<file path="config.mk">
export PLATFORM = ihp-sg13g2
export DESIGN_NAME = snake_step_timer
export DESIGN_NICKNAME = d
export VERILOG_FILES = /design/src/rtl/snake_pkg.sv /design/src/rtl/step_prescaler.sv /design/src/rtl/snake_step_timer.sv
export SDC_FILE = /design/constraint.sdc
export NUM_CORES = 1
export LEC_CHECK = 0
export BUFFER_PORTS_ARGS = -buffer_cell sg13g2_buf_2
export CORE_MARGIN = 20
export CORE_UTILIZATION = 40
export CTS_BUF_LIST = sg13g2_buf_16
export CTS_CLUSTER_DIAMETER = 100
export DETAILED_ROUTE_END_ITERATION = 8
export PLACE_DENSITY = 0.67
export RECOVER_POWER = 25
export SLEW_MARGIN = 20
export SYNTH_ARGS = -nofsm -noshare
export SYNTH_HDL_FRONTEND = slang
export SYNTH_HIERARCHICAL = 1
export SYNTH_SLANG_ARGS = --single-unit
</file>
<file path="constraint.sdc">
create_clock -name clk -period 4.21 [get_ports clk]
set_input_delay 0 -clock clk [delete_from_list [all_inputs] [get_ports clk]]
set_output_delay 0 -clock clk [all_outputs]
set_load 0.1 [all_outputs]
</file>
<file path="src/rtl/snake_pkg.sv">
// snake_pkg: constants and types shared by the snake step timer files.
//   WIDTH            - count/limit width, equal to the downstream comparator width
//   DEFAULT_MAX      - limit loaded on reset
//   DEFAULT_PRESCALE - clock cycles per count step
//   state_t          - timer FSM state
package snake_pkg;
  localparam int WIDTH = 10;
  localparam logic [WIDTH-1:0] DEFAULT_MAX = 10'd3;
  localparam int DEFAULT_PRESCALE = 4;

  typedef enum logic [1:0] {
    IDLE = 2'd0,
    RUN  = 2'd1,
    HOLD = 2'd2
  } state_t;
endpackage

</file>
<file path="src/rtl/step_prescaler.sv">
// step_prescaler: modulo-PRESCALE cycle counter.
//   clk    - system clock
//   rst    - synchronous active-high reset
//   en     - advance the counter this cycle
//   clr    - return the counter to 0 (used while the timer is idle)
//   strobe - high on the enabled cycle where the counter is at PRESCALE-1
module step_prescaler #(
  parameter int PRESCALE = snake_pkg::DEFAULT_PRESCALE
) (
  input  logic clk,
  input  logic rst,
  input  logic en,
  input  logic clr,
  output logic strobe
);
  localparam int CW = (PRESCALE > 1) ? $clog2(PRESCALE) : 1;
  localparam logic [CW-1:0] LAST = CW'(PRESCALE - 1);

  logic [CW-1:0] cnt_reg;

  // With PRESCALE=1, LAST is 0 and the strobe fires on every enabled cycle.
  assign strobe = en && (cnt_reg == LAST);

  always_ff @(posedge clk) begin
    if (rst || clr) begin
      cnt_reg <= '0;
    end else if (en) begin
      cnt_reg <= (cnt_reg == LAST) ? '0 : cnt_reg + CW'(1);
    end
  end
endmodule

</file>
<file path="src/rtl/snake_step_timer.sv">
// snake_step_timer: programmable step timer feeding the snake movement comparator.
//   clk        - system clock
//   rst        - synchronous active-high reset
//   start      - IDLE -> RUN
//   stop       - any state -> IDLE (beats start)
//   pause      - level; freezes the timer while high
//   max_in     - new limit value
//   max_load   - strobe capturing max_in (immediate in IDLE, at next wrap otherwise)
//   count      - running step count (comparator addout)
//   max_active - limit in force (comparator max)
//   tick       - one-cycle pulse after each wrap
//   running    - high in RUN or HOLD
module snake_step_timer #(
  parameter int WIDTH = snake_pkg::WIDTH,
  parameter int PRESCALE = snake_pkg::DEFAULT_PRESCALE,
  parameter logic [WIDTH-1:0] DEFAULT_MAX = WIDTH'(snake_pkg::DEFAULT_MAX)
) (
  input  logic             clk,
  input  logic             rst,
  input  logic             start,
  input  logic             stop,
  input  logic             pause,
  input  logic [WIDTH-1:0] max_in,
  input  logic             max_load,
  output logic [WIDTH-1:0] count,
  output logic [WIDTH-1:0] max_active,
  output logic             tick,
  output logic             running
);
  import snake_pkg::*;

  state_t           state_reg;
  logic [WIDTH-1:0] count_reg;
  logic [WIDTH-1:0] max_reg;
  logic [WIDTH-1:0] shadow_reg;
  logic             pending_reg;
  logic             tick_reg;

  logic run_state;
  logic advance;
  logic clear;
  logic strobe;
  logic wrap;

  assign run_state = (state_reg != IDLE);
  // The prescaler only moves on edges where pause is low, so a pause of N
  // cycles delays every later step by exactly N cycles.
  assign advance = run_state && !stop && !pause;
  assign clear   = !run_state || stop;
  assign wrap    = strobe && (count_reg == max_reg);

  step_prescaler #(.PRESCALE(PRESCALE)) u_prescaler (
    .clk    (clk),
    .rst    (rst),
    .en     (advance),
    .clr    (clear),
    .strobe (strobe)
  );

  always_ff @(posedge clk) begin
    if (rst) begin
      state_reg   <= IDLE;
      count_reg   <= '0;
      max_reg     <= DEFAULT_MAX;
      shadow_reg  <= DEFAULT_MAX;
      pending_reg <= 1'b0;
      tick_reg    <= 1'b0;
    end else begin
      tick_reg <= 1'b0;
      case (state_reg)
        IDLE: begin
          count_reg <= '0;
          if (max_load) begin
            max_reg     <= max_in;
            shadow_reg  <= max_in;
            pending_reg <= 1'b0;
          end
          if (start && !stop) begin
            state_reg <= RUN;
          end
        end
        default: begin
          if (stop) begin
            // A wrap due on this edge is dropped along with its tick.
            state_reg <= IDLE;
            count_reg <= '0;
            if (max_load) begin
              shadow_reg  <= max_in;
              pending_reg <= 1'b1;
            end
          end else begin
            state_reg <= pause ? HOLD : RUN;
            if (wrap) begin
              count_reg   <= '0;
              tick_reg    <= 1'b1;
              pending_reg <= 1'b0;
              // A load landing on the wrap edge is the newest value and wins.
              if (max_load) begin
                max_reg    <= max_in;
                shadow_reg <= max_in;
              end else if (pending_reg) begin
                max_reg <= shadow_reg;
              end
            end else begin
              if (strobe) begin
                count_reg <= count_reg + WIDTH'(1);
              end
              if (max_load) begin
                shadow_reg  <= max_in;
                pending_reg <= 1'b1;
              end
            end
          end
        end
      endcase
    end
  end

  assign count      = count_reg;
  assign max_active = max_reg;
  assign tick       = tick_reg;
  assign running    = run_state;
endmodule

</file>
; ---- After elaboration in Yosys (flattened, before gate mapping)
; Index checks and enable logic that the tools add are counted.
[classes]
n_addsub = 2
eq_ne = 5
mux = 17
n_reduce_logical = 17
[op_table]
columns = operator, count
row1 = two-way mux 10 bit, 6
row2 = "adder 10 x 1 -> 10 bit, second input constant", 1
row3 = == test 10 bit, 1
row4 = two-way mux 2 bit, 5
row5 = two-way mux 1 bit, 6
row6 = nonzero test 2 bit, 3
row7 = logical AND 1 bit, 5
row8 = "!= test 2 bit, second input constant", 2
row9 = AND reduction 4 bit, 1
row10 = OR reduction 4 bit, 1
row11 = logical NOT 1 bit, 3
row12 = OR reduction 3 bit, 1
row13 = "adder 2 x 1 -> 2 bit, second input constant", 1
row14 = "== test 2 bit, second input constant", 1
row15 = logical NOT 2 bit, 1
row16 = logical OR 1 bit, 2
row17 = "!= test 2 x 1 -> 1 bit, second input constant", 1
[word_totals]
regBits = 36
in_bits = 16
wordCells = 48

; ---- Depth between registers and ports, before layout
; Gate-level depths: netlist of the first run.
[depth]
ltp_word = 8
ltp_mapped = 10

; ---- Hierarchy
; The synthesis of the first run kept the hierarchy.
[by_module_without_submodules]
columns = mod, n_inst, cells_each, area_per_inst_um2, seq_area_each_um2
row1 = snake_step_timer, 1, 190, 3307.7, 1665.6
row2 = step_prescaler, 1, 9, 183.3, 98.0

; ---- Worst setup path after synthesis of the first run
; No wires, ideal clock.
[synth_timing]
kind = reg2reg
from = reg state_reg[0]
to = reg count_reg[9], in the netlist count[9]
setup_time_ns = 0.123
arrival_ns = 1.388
required_time_ns = 4.087
slack_ns = 2.700
stages_incl_launch_ff = 11
n_path_buf = 0
period_less_slack_ns = 1.510
path_cell_list = dfrbpq_1 nor2_2 nor2_1 inv_1 nor2_1 and3_1 nand4_1 nor3_2 nand3_1 xor2_1 nor2_2
[synth_between]
elab_chain_cells = 6
[synth_rtl]
columns = element, line
row1 = from (decl), snake_step_timer.sv:32  ; state_t state_reg;
row2 = from (signal assigned), snake_step_timer.sv:92  ; state_reg <= pause ? HOLD : RUN;
row3 = nonzero test 2 bit *, snake_step_timer.sv:45  ; assign run_state = (state_reg != IDLE);
row4 = logical AND 1 bit * (2 in a row), snake_step_timer.sv:48  ; assign advance = run_state && !stop && !pause;
row5 = named net advance, snake_step_timer.sv:40  ; logic advance;
row6 = logical AND 1 bit *, step_prescaler.sv:22  ; assign strobe = en && (cnt_reg == LAST);
row7 = named net strobe, snake_step_timer.sv:42  ; logic strobe;
row8 = logical AND 1 bit, snake_step_timer.sv:50  ; assign wrap = strobe && (count_reg == max_reg);
row9 = OR reduction 4 bit (no line), n/a
row10 = to (signal assigned), snake_step_timer.sv:106  ; count_reg <= count_reg + WIDTH'(1);
row11 = to (decl), snake_step_timer.sv:33  ; logic [WIDTH-1:0] count_reg;
; The timed path passes the listed nets; every way through them passes the cells marked *.
; A chain may end at the register's enable or synchronous reset.

; ---- Worst setup path after layout of the first run
[layout_timing]
from = in stop
to = reg max_reg[8], in the netlist max_active[8]
[layout_between]
elab_chain_cells = 7
[layout_rtl]
columns = element, line
row1 = from (decl), snake_step_timer.sv:21  ; input logic stop,
row2 = logical NOT 1 bit, snake_step_timer.sv:48
row3 = logical AND 1 bit (2 in a row), snake_step_timer.sv:48
row4 = named net advance, snake_step_timer.sv:40
row5 = logical AND 1 bit, step_prescaler.sv:22
row6 = named net strobe, snake_step_timer.sv:42
row7 = logical AND 1 bit, snake_step_timer.sv:50
row8 = nonzero test 2 bit (no line), n/a
row9 = AND reduction 4 bit (no line), n/a
row10 = to (signal assigned), snake_step_timer.sv:74  ; max_reg <= max_in;
row11 = to (signal assigned), snake_step_timer.sv:99  ; max_reg <= max_in;
row12 = to (signal assigned), snake_step_timer.sv:102  ; max_reg <= shadow_reg;
row13 = to (decl), snake_step_timer.sv:34  ; logic [WIDTH-1:0] max_reg;
; The timed path passes the listed nets, and every way through them passes these cells.

==> results.md, run 1 <==
* WL/cell at 20.5 um
* Clock transition at the registers of the reported paths at 20 ps
* Placed cells at 274
* Area after DPL at 4080 um^2
* GRT Total Usage at 0.0496
* Drt pass-1 iters at 4
* Die area at ~18,000 um^2
* Post-Syn Instances at 199
* Die Span Y at about 130 um
* Post-synthesis instance area at around 3500 um^2
* Core ar. at around 8400 um^2
* Number of global-route vias before repair at roughly 1.5k
* Hold Path Class: in -> reg
* Number of port buffers at 37
* # resized after CTS at 0
* Slew @ Worst Pin at about 430 ps
* Count of distinct cell types in the synthesized netlist at 27
* CP Cell Sequence: dlygate4sd3_1 > buf_2 > nor2_1 > inv_1 > nor2_1 > and3_1 > and4_1 > nand4_1 > nand2_1 > buf_1 > mux2_1
* RSZ-0062 raised after global routing: false
* Wire length on Metal2 at between 3000 and 4000 um
* WS Path Type: in -> reg
* First-pass GRT wire length at between 9000 and 10,000 um
* DR WL Metal3 at roughly 2600 um
* Vias per inst at around 4.9
* Total grt overflow at 0
* Fin area at 4510 um^2
* Mean Syn Cell Area at ~18 um^2
* Synth top area share at 0.505
* Routed wl Metal4 at 21 um
* Pin count of the biggest net entering global routing at 9
* Ys Warns at 4
* Critical Path Start Type: input pin
* Tot Pwr at 0.994 mW
* Inserted Clock Buffers at 9
* Post-route clock skew at ~1.2 ps
* GPL Wtd Cong at between 0.4 and 0.5
* Slew HR at 0.827
* Routed WL at 5910 um
* Clock Latency Late Sink at around 160 ps
* Static Leak at approximately 270 nW
* Status: complete, no violations
* Synth area leaders: dfrbpq_1 (51%), mux2_1 (6.2%), xor2_1 (5.4%), a21oi_1 (4.7%), nand3b_1 (4.4%)
* Pins Over Slew Limit at 0
* Max-fanout violation count at 0
* Diode count at 0
* Post-CTS setup buffers at 0
* ANT nets after route at 0
* Clk root buf: buf_16
* Setup_tns at 0 ps
* Dpl hpwl at 4660 um
* Final hold violations at 0
* Most Frequent Cell on Critical Path: nor2_1
* Initial antenna violation count at 0
* Final setup violation count at 0
* Post-synth top cells: dfrbpq_1 (36), a21oi_1 (18), nor2_1 (17)
* Largest area contributor in the netlist: dfrbpq_1
* Ratio of cells with drive above 1 in the final layout at 0.153
* Top-Level Pins at 38
* Hold_ws at between 10 and 15 ps
* Req. time, crit path at roughly 4300 ps
* Non-filler cells, final at 288
* Register area share after synthesis at 0.505
* Synth Register Bits at 36
* Final-stage net count at 302
* Worst path slowest cell: dlygate4sd3_1
* Via Count at roughly 1.4k
* Count leader, synth: dfrbpq_1
* CTS tree: done
* Synth Flop Type: dfrbpq_1
* Max Cap Viol at 0
* Starting Density at 0.413
* Num rows at 24
* N_taps at 0
* WP data arrival at about 1900 ps
* Layout area overhead at 29.3%
* Initial DRC Count at between 70 and 80
* Top sig layer: Metal4
* Worst vdd ir at around 1.1 mV
* Max stage delay on crit path at ~360 ps
* Fin crit share at 0.431
* Min Tclk post-route at ~1800 ps
* # clock sinks at 36
* Die W at 133 um
* Critical Path Fanout Max at 8
* Drt drc at 0
* Cell Pwr Density at roughly 220 nW/um^2
* Crit path capture type: flop
* CTS H-tree depth at 3
* F_max at between 500 and 600 MHz
* Clk buf depth at 2
-- area by class of cell --
cell class,count,area (um^2)
clock buffers,9,408
clock inverters,4,21.8
fillers,503,3940
inverters,4,21.8
multi-input cells,146,1590
flip-flops and latches,36,1760
tie cells,36,261
repair buffers,53,446
-- power by group --
part / internal, mW / switching [mW] / total (mW)
Combinational: 0.0275 / 0.0515 / 0.0791
Clock: 0.313 / 0.121 / 0.434
Sequential: 0.475 / 0.00539 / 0.481
-- metrics by stage --
| stage | utilization | worst slack, ps |
|---|---|---|
| 6_report | 0.534 | 2400 |
| 5_1_grt | 0.534 | 2280 |
| 4_1_cts | 0.536 | 2430 |
| 3_5_place_dp | 0.483 | 2530 |
| 3_3_place_gp | 0.483 | 2560 |
| 2_1_floorplan | - | 2700 |
-- worst max-delay path: cells and delay by family --
family | cells | cell delay [ps]
simple gates | 6 | 890
buf+inv | 4 | 760
mux | 1 | 210
-- logic make-up after synthesis --
logic type / count (synthesis) / synth area share
buffers and inverters: 15 / 0.0353
AND/OR/NAND/NOR: 84 / 0.229
AO/OA/AOI/OAI: 28 / 0.0728
XOR/XNOR: 22 / 0.0915
multiplexers: 12 / 0.0624
flip-flops: 36 / 0.505
other: 2 / 0.00416
-- final timing paths --
path                                    from                          to  slack [ps]  depth (start not counted)
hold reg to reg   shadow_reg[4]$_SDFFE_PP0P_  shadow_reg[4]$_SDFFE_PP0P_         300                          2
hold / removal                         pause   state_reg[1]$_SDFFE_PP0P_          10                          2
setup / recovery                        stop  max_active[8]$_SDFFE_PP0P_        2400                         11
setup reg to reg   state_reg[0]$_SDFFE_PP0P_  max_active[8]$_SDFFE_PP0P_        2480                         10
-- timing repair --
action,CTS,global route
endpoints found under the setup margin,0,0
hold endpoints to repair,1,0
hold buffers,1,0
-- placed cells by master (no fill, tap or decap), types with 12 or more instances in the layout --
cell type   n
nand3b_1   12
mux2_1     12
dfrbpq_1   36
a21oi_1    18
nand2_1    14
nor2_1     17
buf_2      29
tiehi      36
buf_1      23
xor2_1     13
-- per-layer routing --
metal	up-vias	GRT usage
Metal5	-	0
Metal4	0	0
Metal3	8	0.0790
Metal2	583	0.125
Metal1	833	-
Power figures use the tool's default switching activity.
==> inputs of run 2 (changes only) <==
--- a/config.mk
+++ b/config.mk
@@ -5,13 +5,14 @@
 export SDC_FILE = /design/constraint.sdc
 export NUM_CORES = 1
 export LEC_CHECK = 0
+export ABC_AREA = 1
 export BUFFER_PORTS_ARGS = -buffer_cell sg13g2_buf_2
 export CORE_MARGIN = 20
 export CORE_UTILIZATION = 40
 export CTS_BUF_LIST = sg13g2_buf_16
 export CTS_CLUSTER_DIAMETER = 100
 export DETAILED_ROUTE_END_ITERATION = 8
-export PLACE_DENSITY = 0.67
+export PLACE_DENSITY = 0.69
 export RECOVER_POWER = 25
 export SLEW_MARGIN = 20
 export SYNTH_ARGS = -nofsm -noshare
==> constraint.sdc (replaced) <==
create_clock -name clk -period 1.6 [get_ports clk]
set_input_delay 0 -clock clk [delete_from_list [all_inputs] [get_ports clk]]
set_output_delay 0 -clock clk [all_outputs]
set_load 0.1 [all_outputs]
==> run 2 against run 1 <==
Synthesized cell count rose by 31%. Largest power group unchanged. Highest routed layer unchanged. Total power rose to 2.7 times the previous value. Largest cell class unchanged. Clock power rose to 2.6 times the previous value.
==> results.md, run 2 <==
* Cell-internal power at 2.16 mW (+160%)
* Pin count of the biggest net entering global routing at 9 (unchanged)
* Clk pwr share at 0.427 (-0.010)
* Compound-Gate Fraction of Synth Area at 0.103 (+0.0307)
* Combinational group share of total power at 0.092 (+0.012)
* ANT nets after route at 0 (unchanged)
* F_max at just under 700 MHz
* Post-Syn Instances at 260 (+31%)
* Die W at 135 um (+1.4%)
* CP Cell Sequence: nor2_1 > nor2_2 > inv_2 > nor2_2 > nand3_1 > inv_2 > nand3_1 > nor2b_2 > nand2_2 > nor2b_2 > nand2_2 > nor4_2 > buf_1 > nor3_2
* Number of port buffers at 37 (unchanged)
* Hold_ws at 18.0 ps (+6.40 ps)
* Post-route clock skew at 6.20 ps (+5.01 ps)
* Layout area overhead at 31.6%
* Final-stage net count at 374 (+24%)
* Die area at 18,300 um^2 (+2.8%)
* Largest family of logic cells by synthesized area: simple AND/OR/NAND/NOR gates
* XOR/XNOR Fraction of Synth Area at 0.0240 (-0.0675)
* Max stage delay on crit path at 180 ps (-180 ps)
* Dpl hpwl at 5410 um (+16%)
* Area after DPL at 4250 um^2 (+4.1%)
* Worst vdd ir at 3.24 mV (+190%)
* Setup_tns at 0 ps (unchanged)
* Num rows at 24 (unchanged)
* # clock sinks at 36 (unchanged)
* CTS tree: done
* Fin area at 4780 um^2 (+5.9%)
* Routed WL at 6700 um (+13%)
* Critical Path Fanout Max at 4 (-4)
* Pins Over Slew Limit at 0 (unchanged)
* Starting Density at 0.421 (+0.00786)
* Final setup violation count at 0 (unchanged)
* Clock Latency Late Sink at 160 ps (about the same)
* Top-Level Pins at 38 (unchanged)
* Clock transition at the registers of the reported paths at 20 ps (about the same)
* Synth area leaders: dfrbpq_1 (49%), nand2_1 (6.8%), nor2_1 (6.6%), a21oi_1 (5.7%), inv_1 (4.8%)
* Worst path bufs/invs at 3 (-1)
* Mean Syn Cell Area at 14.0 um^2 (-20%)
* CTS H-tree depth at 3 (unchanged)
* Placed cells at 337 (+23%)
* Synth top area share at 0.486 (-0.0194)
* Ys Warns at 4 (unchanged)
* Commonest non-fill, non-tap cells in the layout: dfrbpq_1 (36), tiehi (36), inv_1 (34), nand2_1 (34), buf_2 (33)
* DR WL Metal3 at 2940 um (+12%)
* Static Leak at 262 nW (-1.2%)
* First-pass GRT wire length at 10,800 um (+15%)
* Sequential power share at 0.482 (-0.002)
* Diode count at 0 (unchanged)
* Req. time, crit path at 1640 ps (-2610 ps)
* Post-synth top cells: dfrbpq_1 (36), nand2_1 (34), nor2_1 (33)
* Initial antenna violation count at 0 (unchanged)
* CTS Hold Bufs at 0 (-1)
* Synth Register Bits at 36 (unchanged)
* Total grt overflow at 0 (unchanged)
* Critical Path Start Type: flop
* Inserted Clock Buffers at 9 (unchanged)
* Min Tclk post-route at around 1500 ps
* Drt pass-1 iters at 4 (unchanged)
* Slew HR at 0.830 (+0.00377)
* Synth Flop Type: dfrbpq_1
* Routed wl Metal4 at 90 um (+330%)
* Clk buf depth at 2 (unchanged)
* Clk root buf: buf_16
* Max Cap Viol at 0 (unchanged)
* Slew @ Worst Pin at 425 ps (-9.44 ps)
* Register area share after synthesis at 0.486 (-0.0194)
* GRT Total Usage at 0.0547 (+0.00513)
* N_taps at 0 (unchanged)
* Place WS at -11.8 ps (-2540 ps)
* Initial DRC Count at 76 (unchanged)
* Ratio of cells with drive above 1 in the final layout at 0.197 (+0.0444)
* Wire length on Metal2 at 3670 um (+12%)
* NetSw at 0.499 mW (+180%)
* Vias per inst at 4.89 (-1.1%)
* Max-fanout violation count at 0 (unchanged)
* Via Count at 1,760 (+24%)
* Final Worst Setup Slack at 144 ps (-2250 ps)
* Count leader, synth: dfrbpq_1
* Non-filler cells, final at 360 (+25%)
* Final hold violations at 0 (unchanged)
* Top delay family on crit path: simple AND/OR/NAND/NOR gates
* FILL cells at 507 (+0.80%)
* Drt drc at 0 (unchanged)
* RSZ-0062 raised after global routing: false
* Worst path slowest cell: nor4_2
* Count of distinct cell types in the synthesized netlist at 26 (-3.7%)
* Simple-Gate Fraction of Synth Area at 0.306 (+0.0772)
* Core ar. at 8620 um^2 (+2.1%)
* GPL Wtd Cong at 0.488 (+0.54%)
* Die Span Y at 135 um (+1.4%)
* Hold Path Class: in -> reg
* Crit path capture type: flop
* WP data arrival at 1500 ps (-350 ps)
* Status: complete, no violations
* Sw frac at 0.188 (+0.00886)
* Post-synthesis instance area at 3630 um^2 (+4.0%)
* Cell Pwr Density at 556 nW/um^2 (+150%)
* Fin crit share at 0.910
* Number of global-route vias before repair at 1,842 (+19%)
* Largest area contributor in the netlist: dfrbpq_1
* WL/cell at 18.6 um (-9.3%)
* Post-synthesis mux area share at 0 (-0.0624)
* WS Path Type: reg -> reg
run 2: changes by cell type in the layout (fill, tap and decap cells not counted), sizes merged, moves of 10 or more:
cell    previous run  this run
nor2              19        36
xor2              13         3
nand3b            12         1
nand2             15        43
mux2              12         0
inv                8        42
nand3              3        18
run 2: logic make-up after synthesis:
logic type | after synthesis
buf+inv | 45
xor+xnor | 6
flops | 36
other cells | 2
compound gates | 41
simple gates | 130
run 2: power groups by stage:
stage,combinational [mW],sequential [mW],clock (mW)
after global placement,0.234,1.29,0
after detailed placement,0.237,1.29,0
after CTS,0.242,1.28,1.16
after global routing,0.267,1.28,1.20
after floorplan,0.113,1.35,0
final,0.243,1.28,1.13
run 2: worst paths after layout:
kind / cells after the start / to / start / slack (ps)
setup reg to reg: 14 / count[8]$_SDFFE_PP0P_ / state_reg[0]$_SDFFE_PP0P_ / 140
hold reg to reg: 2 / shadow_reg[1]$_SDFFE_PP1P_ / shadow_reg[1]$_SDFFE_PP1P_ / 290
hold / removal: 2 / state_reg[1]$_SDFFE_PP0P_ / pause / 20
setup / recovery: 14 / count[8]$_SDFFE_PP0P_ / state_reg[0]$_SDFFE_PP0P_ / 140
run 2: cell type report:
class | count | area [um^2] | area share
flip-flops and latches | 36 | 1760 | 0.369
clock inverters | 4 | 21.8 | 0.00456
clock buffers | 9 | 408 | 0.0855
multi-input cells | 177 | 1590 | 0.334
inverters | 38 | 225 | 0.0471
repair buffers | 60 | 503 | 0.105
tie cells | 36 | 261 | 0.0547
run 2: routing by layer:
metal,track usage,part of all wire
Metal2,0.138,0.55
Metal4,0,0.013
Metal5,0,0
Metal3,0.0874,0.44
run 2: repair_timing:
item                                    in CTS  in global routing
gates resized for setup                      0                  7
endpoints found under the setup margin       1                 13
setup buffers                                3                  7
pin swaps                                    0                  4
run 2: through the flow:
step                total power, mW  utilization
floorplan                      1.46            -
CTS                            2.68        0.546
global placement               1.52        0.493
detailed placement             1.52        0.493
finish                         2.66        0.554
global route                   2.75        0.554
==> inputs of run 3 (changes only) <==
--- a/config.mk
+++ b/config.mk
@@ -12,7 +12,7 @@
 export CTS_BUF_LIST = sg13g2_buf_16
 export CTS_CLUSTER_DIAMETER = 100
 export DETAILED_ROUTE_END_ITERATION = 8
-export PLACE_DENSITY = 0.69
+export PLACE_DENSITY = 0.67
 export RECOVER_POWER = 25
 export SLEW_MARGIN = 20
 export SYNTH_ARGS = -nofsm -noshare
==> constraint.sdc (replaced) <==
create_clock -name clk -period 1.5 [get_ports clk]
set_input_delay 0 -clock clk [delete_from_list [all_inputs] [get_ports clk]]
set_output_delay 0 -clock clk [all_outputs]
set_load 0.1 [all_outputs]
==> run 3 against run 2 <==
The flow now finishes with violations (setup timing). Cell count shrank 0.83%. Hold slack lost 2.8 ps. Design area grew 1.1%. Sequential cell count is the same. First-iteration DRC count shrank 20%. Non-clock buffer count shrank 3.
==> results.md, run 3 (synthesis gave the netlist of run 2 again) <==
* F_max at 648 MHz (-5.6%)
* Initial DRC Count at 61 (-20%)
* Critical Path Start Type: flop
* Ratio of cells with drive above 1 in the final layout at 0.238 (+0.0409)
* Final-stage net count at 371 (-0.80%)
* Drt drc at 0 (unchanged)
* Die area at 18,300 um^2 (unchanged)
* # clock sinks at 36 (unchanged)
* Status: finished, violations left
* CP Cell Sequence: nor2_2 > nor2_2 > inv_2 > nor2_2 > nand3_1 > inv_1 > buf_2 > nand3_1 > nor2b_2 > nand2_2 > nor2b_2 > nand2_2 > nor4_2 > nand2_1 > nand2b_1 > nor2_1
* Final setup violation count at 1 (+1)
* WS Path Type: reg -> reg
* WL/cell at 18.6 um (-0.27%)
* Critical Path Fanout Max at 4 (unchanged)
* Min-Delay Path Depth at 2 (unchanged)
* Die W at 135 um (unchanged)
* Num rows at 24 (unchanged)
* Max-fanout violation count at 0 (unchanged)
* Worst path slowest cell: dfrbpq_1
* Pins Over Slew Limit at 0 (unchanged)
* Hold_ws at 15.1 ps (-2.84 ps)
* Hold EP: state_reg[1]$_SDFFE_PP0P_
* Place WS at -17.0 ps (-5.20 ps)
* Top-Level Pins at 38 (unchanged)
* Starting Density at 0.421 (unchanged)
* Drt pass-1 iters at 4 (unchanged)
* Slew @ Worst Pin at 416 ps (-8.78 ps)
* Final Worst Setup Slack at -42.5 ps (-187 ps)
* GPL Wtd Cong at 0.490 (+0.47%)
* R2R Setup Slk at -40 ps (-190 ps)
* Dpl hpwl at 5190 um (-4.1%)
* Via Count at 1,758 (-0.11%)
* Fin crit share at 1.03 (+0.119)
* Non-filler cells, final at 357 (-0.83%)
* Min Tclk post-route at 1540 ps (+86.9 ps)
* WP data arrival at 1590 ps (+90 ps)
* Initial antenna violation count at 0 (unchanged)
* Max Cap Viol at 0 (unchanged)
* ANT nets after route at 0 (unchanged)
* Hold Path Class: in -> reg
* Inserted Clock Buffers at 9 (unchanged)
* Worst path bufs/invs at 3 (unchanged)
* RR Endpoint: count[9]$_SDFFE_PP0P_
* Die Span Y at 135 um (unchanged)
* Req. time, crit path at 1550 ps (-90 ps)
* Top delay family on crit path: simple AND/OR/NAND/NOR gates
* GRT Total Usage at 0.0521 (-0.00266)
* Slew HR at 0.834 (+0.00350)
* Reg-to-reg startpoint: state_reg[1]$_SDFFE_PP0P_
* RSZ-0062 raised after global routing: true
* Number of port buffers at 37 (unchanged)
* Commonest non-fill, non-tap cells in the layout: dfrbpq_1 (36), tiehi (36), buf_2 (35)
* Tot Pwr at 2.84 mW (+6.8%)
* Core ar. at 8620 um^2 (unchanged)
* Max stage delay on crit path at 180 ps (about the same)
* R2R depth at 16 (+2)
* Crit path capture type: flop
* Total grt overflow at 0 (unchanged)
* Clk buf depth at 2 (unchanged)
* Static Leak at 261 nW (-0.61%)
* Number of global-route vias before repair at 1,748 (-5.1%)
* Clock transition at the registers of the reported paths at 20 ps (about the same)
* Pin count of the biggest net entering global routing at 9 (unchanged)
* Violated checks: setup timing
* Setup_tns at -42.5 ps (-42.5 ps)
* Worst hold path startpoint: pause
* Worst vdd ir at 5.10 mV (+57%)
* Cell Pwr Density at 588 nW/um^2 (+5.7%)
* Placed cells at 338 (+0.30%)
* Clk root buf: buf_16
* Vias per inst at 4.92 (+0.73%)
* Post-route clock skew at 2.20 ps (-4.01 ps)
* Diode count at 0 (unchanged)
* N_taps at 0 (unchanged)
* CTS tree: done
* CTS H-tree depth at 3 (unchanged)
* First-pass GRT wire length at 10,200 um (-5.7%)
* Final hold violations at 0 (unchanged)
* Layout area overhead at 33.0%
* Routed WL at 6630 um (-1.1%)
* Most Frequent Cell on Critical Path: nor2_2
* Clock Latency Late Sink at 160 ps (about the same)
## run 3: worst max-delay path by stage
stage	cells after the start	from	slack [ps]	endpoint
floorplan	15	state_reg[0]$_SDFFE_PP0P_	10	count[9]$_SDFFE_PP0P_
global placement	16	state_reg[0]$_SDFFE_PP0P_	20	count[9]$_SDFFE_PP0P_
detailed placement	16	state_reg[0]$_SDFFE_PP0P_	-20	count[9]$_SDFFE_PP0P_
CTS	16	state_reg[0]$_SDFFE_PP0P_	0.6	count[9]$_SDFFE_PP0P_
global route	16	state_reg[0]$_SDFFE_PP0P_	-170	count[9]$_SDFFE_PP0P_
finish	16	state_reg[1]$_SDFFE_PP0P_	-40	count[9]$_SDFFE_PP0P_
## run 3: final cells by class
| cell class | count | area, um^2 |
|---|---|---|
| Clock inverter | 4 | 21.8 |
| Clock buffer | 9 | 408 |
| Tie cell | 36 | 261 |
| Inverter | 38 | 227 |
| Sequential cell | 36 | 1760 |
| Multi-Input combinational cell | 177 | 1640 |
| Timing Repair Buffer | 57 | 510 |
| Fill cell | 509 | 3790 |
## run 3: what timing repair did
action	in CTS	in global routing
pin swaps	1	7
setup buffers	0	6
resized for setup	2	14
setup endpoints to repair	2	13
hold buffers	0	0
gates cloned	0	0
## run 3: through the flow
stage	util	area (um^2)
floorplan	-	3890
global placement	0.497	4290
detailed placement	0.497	4290
CTS	0.548	4730
global route	0.560	4830
finish	0.560	4830
## run 3: power breakdown
part	switching [mW]	internal [mW]
Combinational	0.183	0.0878
Clock	0.325	0.877
Sequential	0.0212	1.34
## run 3: worst register-to-register path: cells and delay by family (launching register included)
kind,cells,stage delay [ps]
and+or+nand+nor,13,1070
buffers and inverters,3,180
DFF,1,180
## run 3: routing by layer
layer / global-route usage / wire [um] / vias to the layer above
Metal5: 0 / 0 / -
Metal4: 0 / 99 / 0
Metal3: 0.0836 / 2900 / 10
Metal2: 0.130 / 3630 / 734
Metal1: - / - / 1014
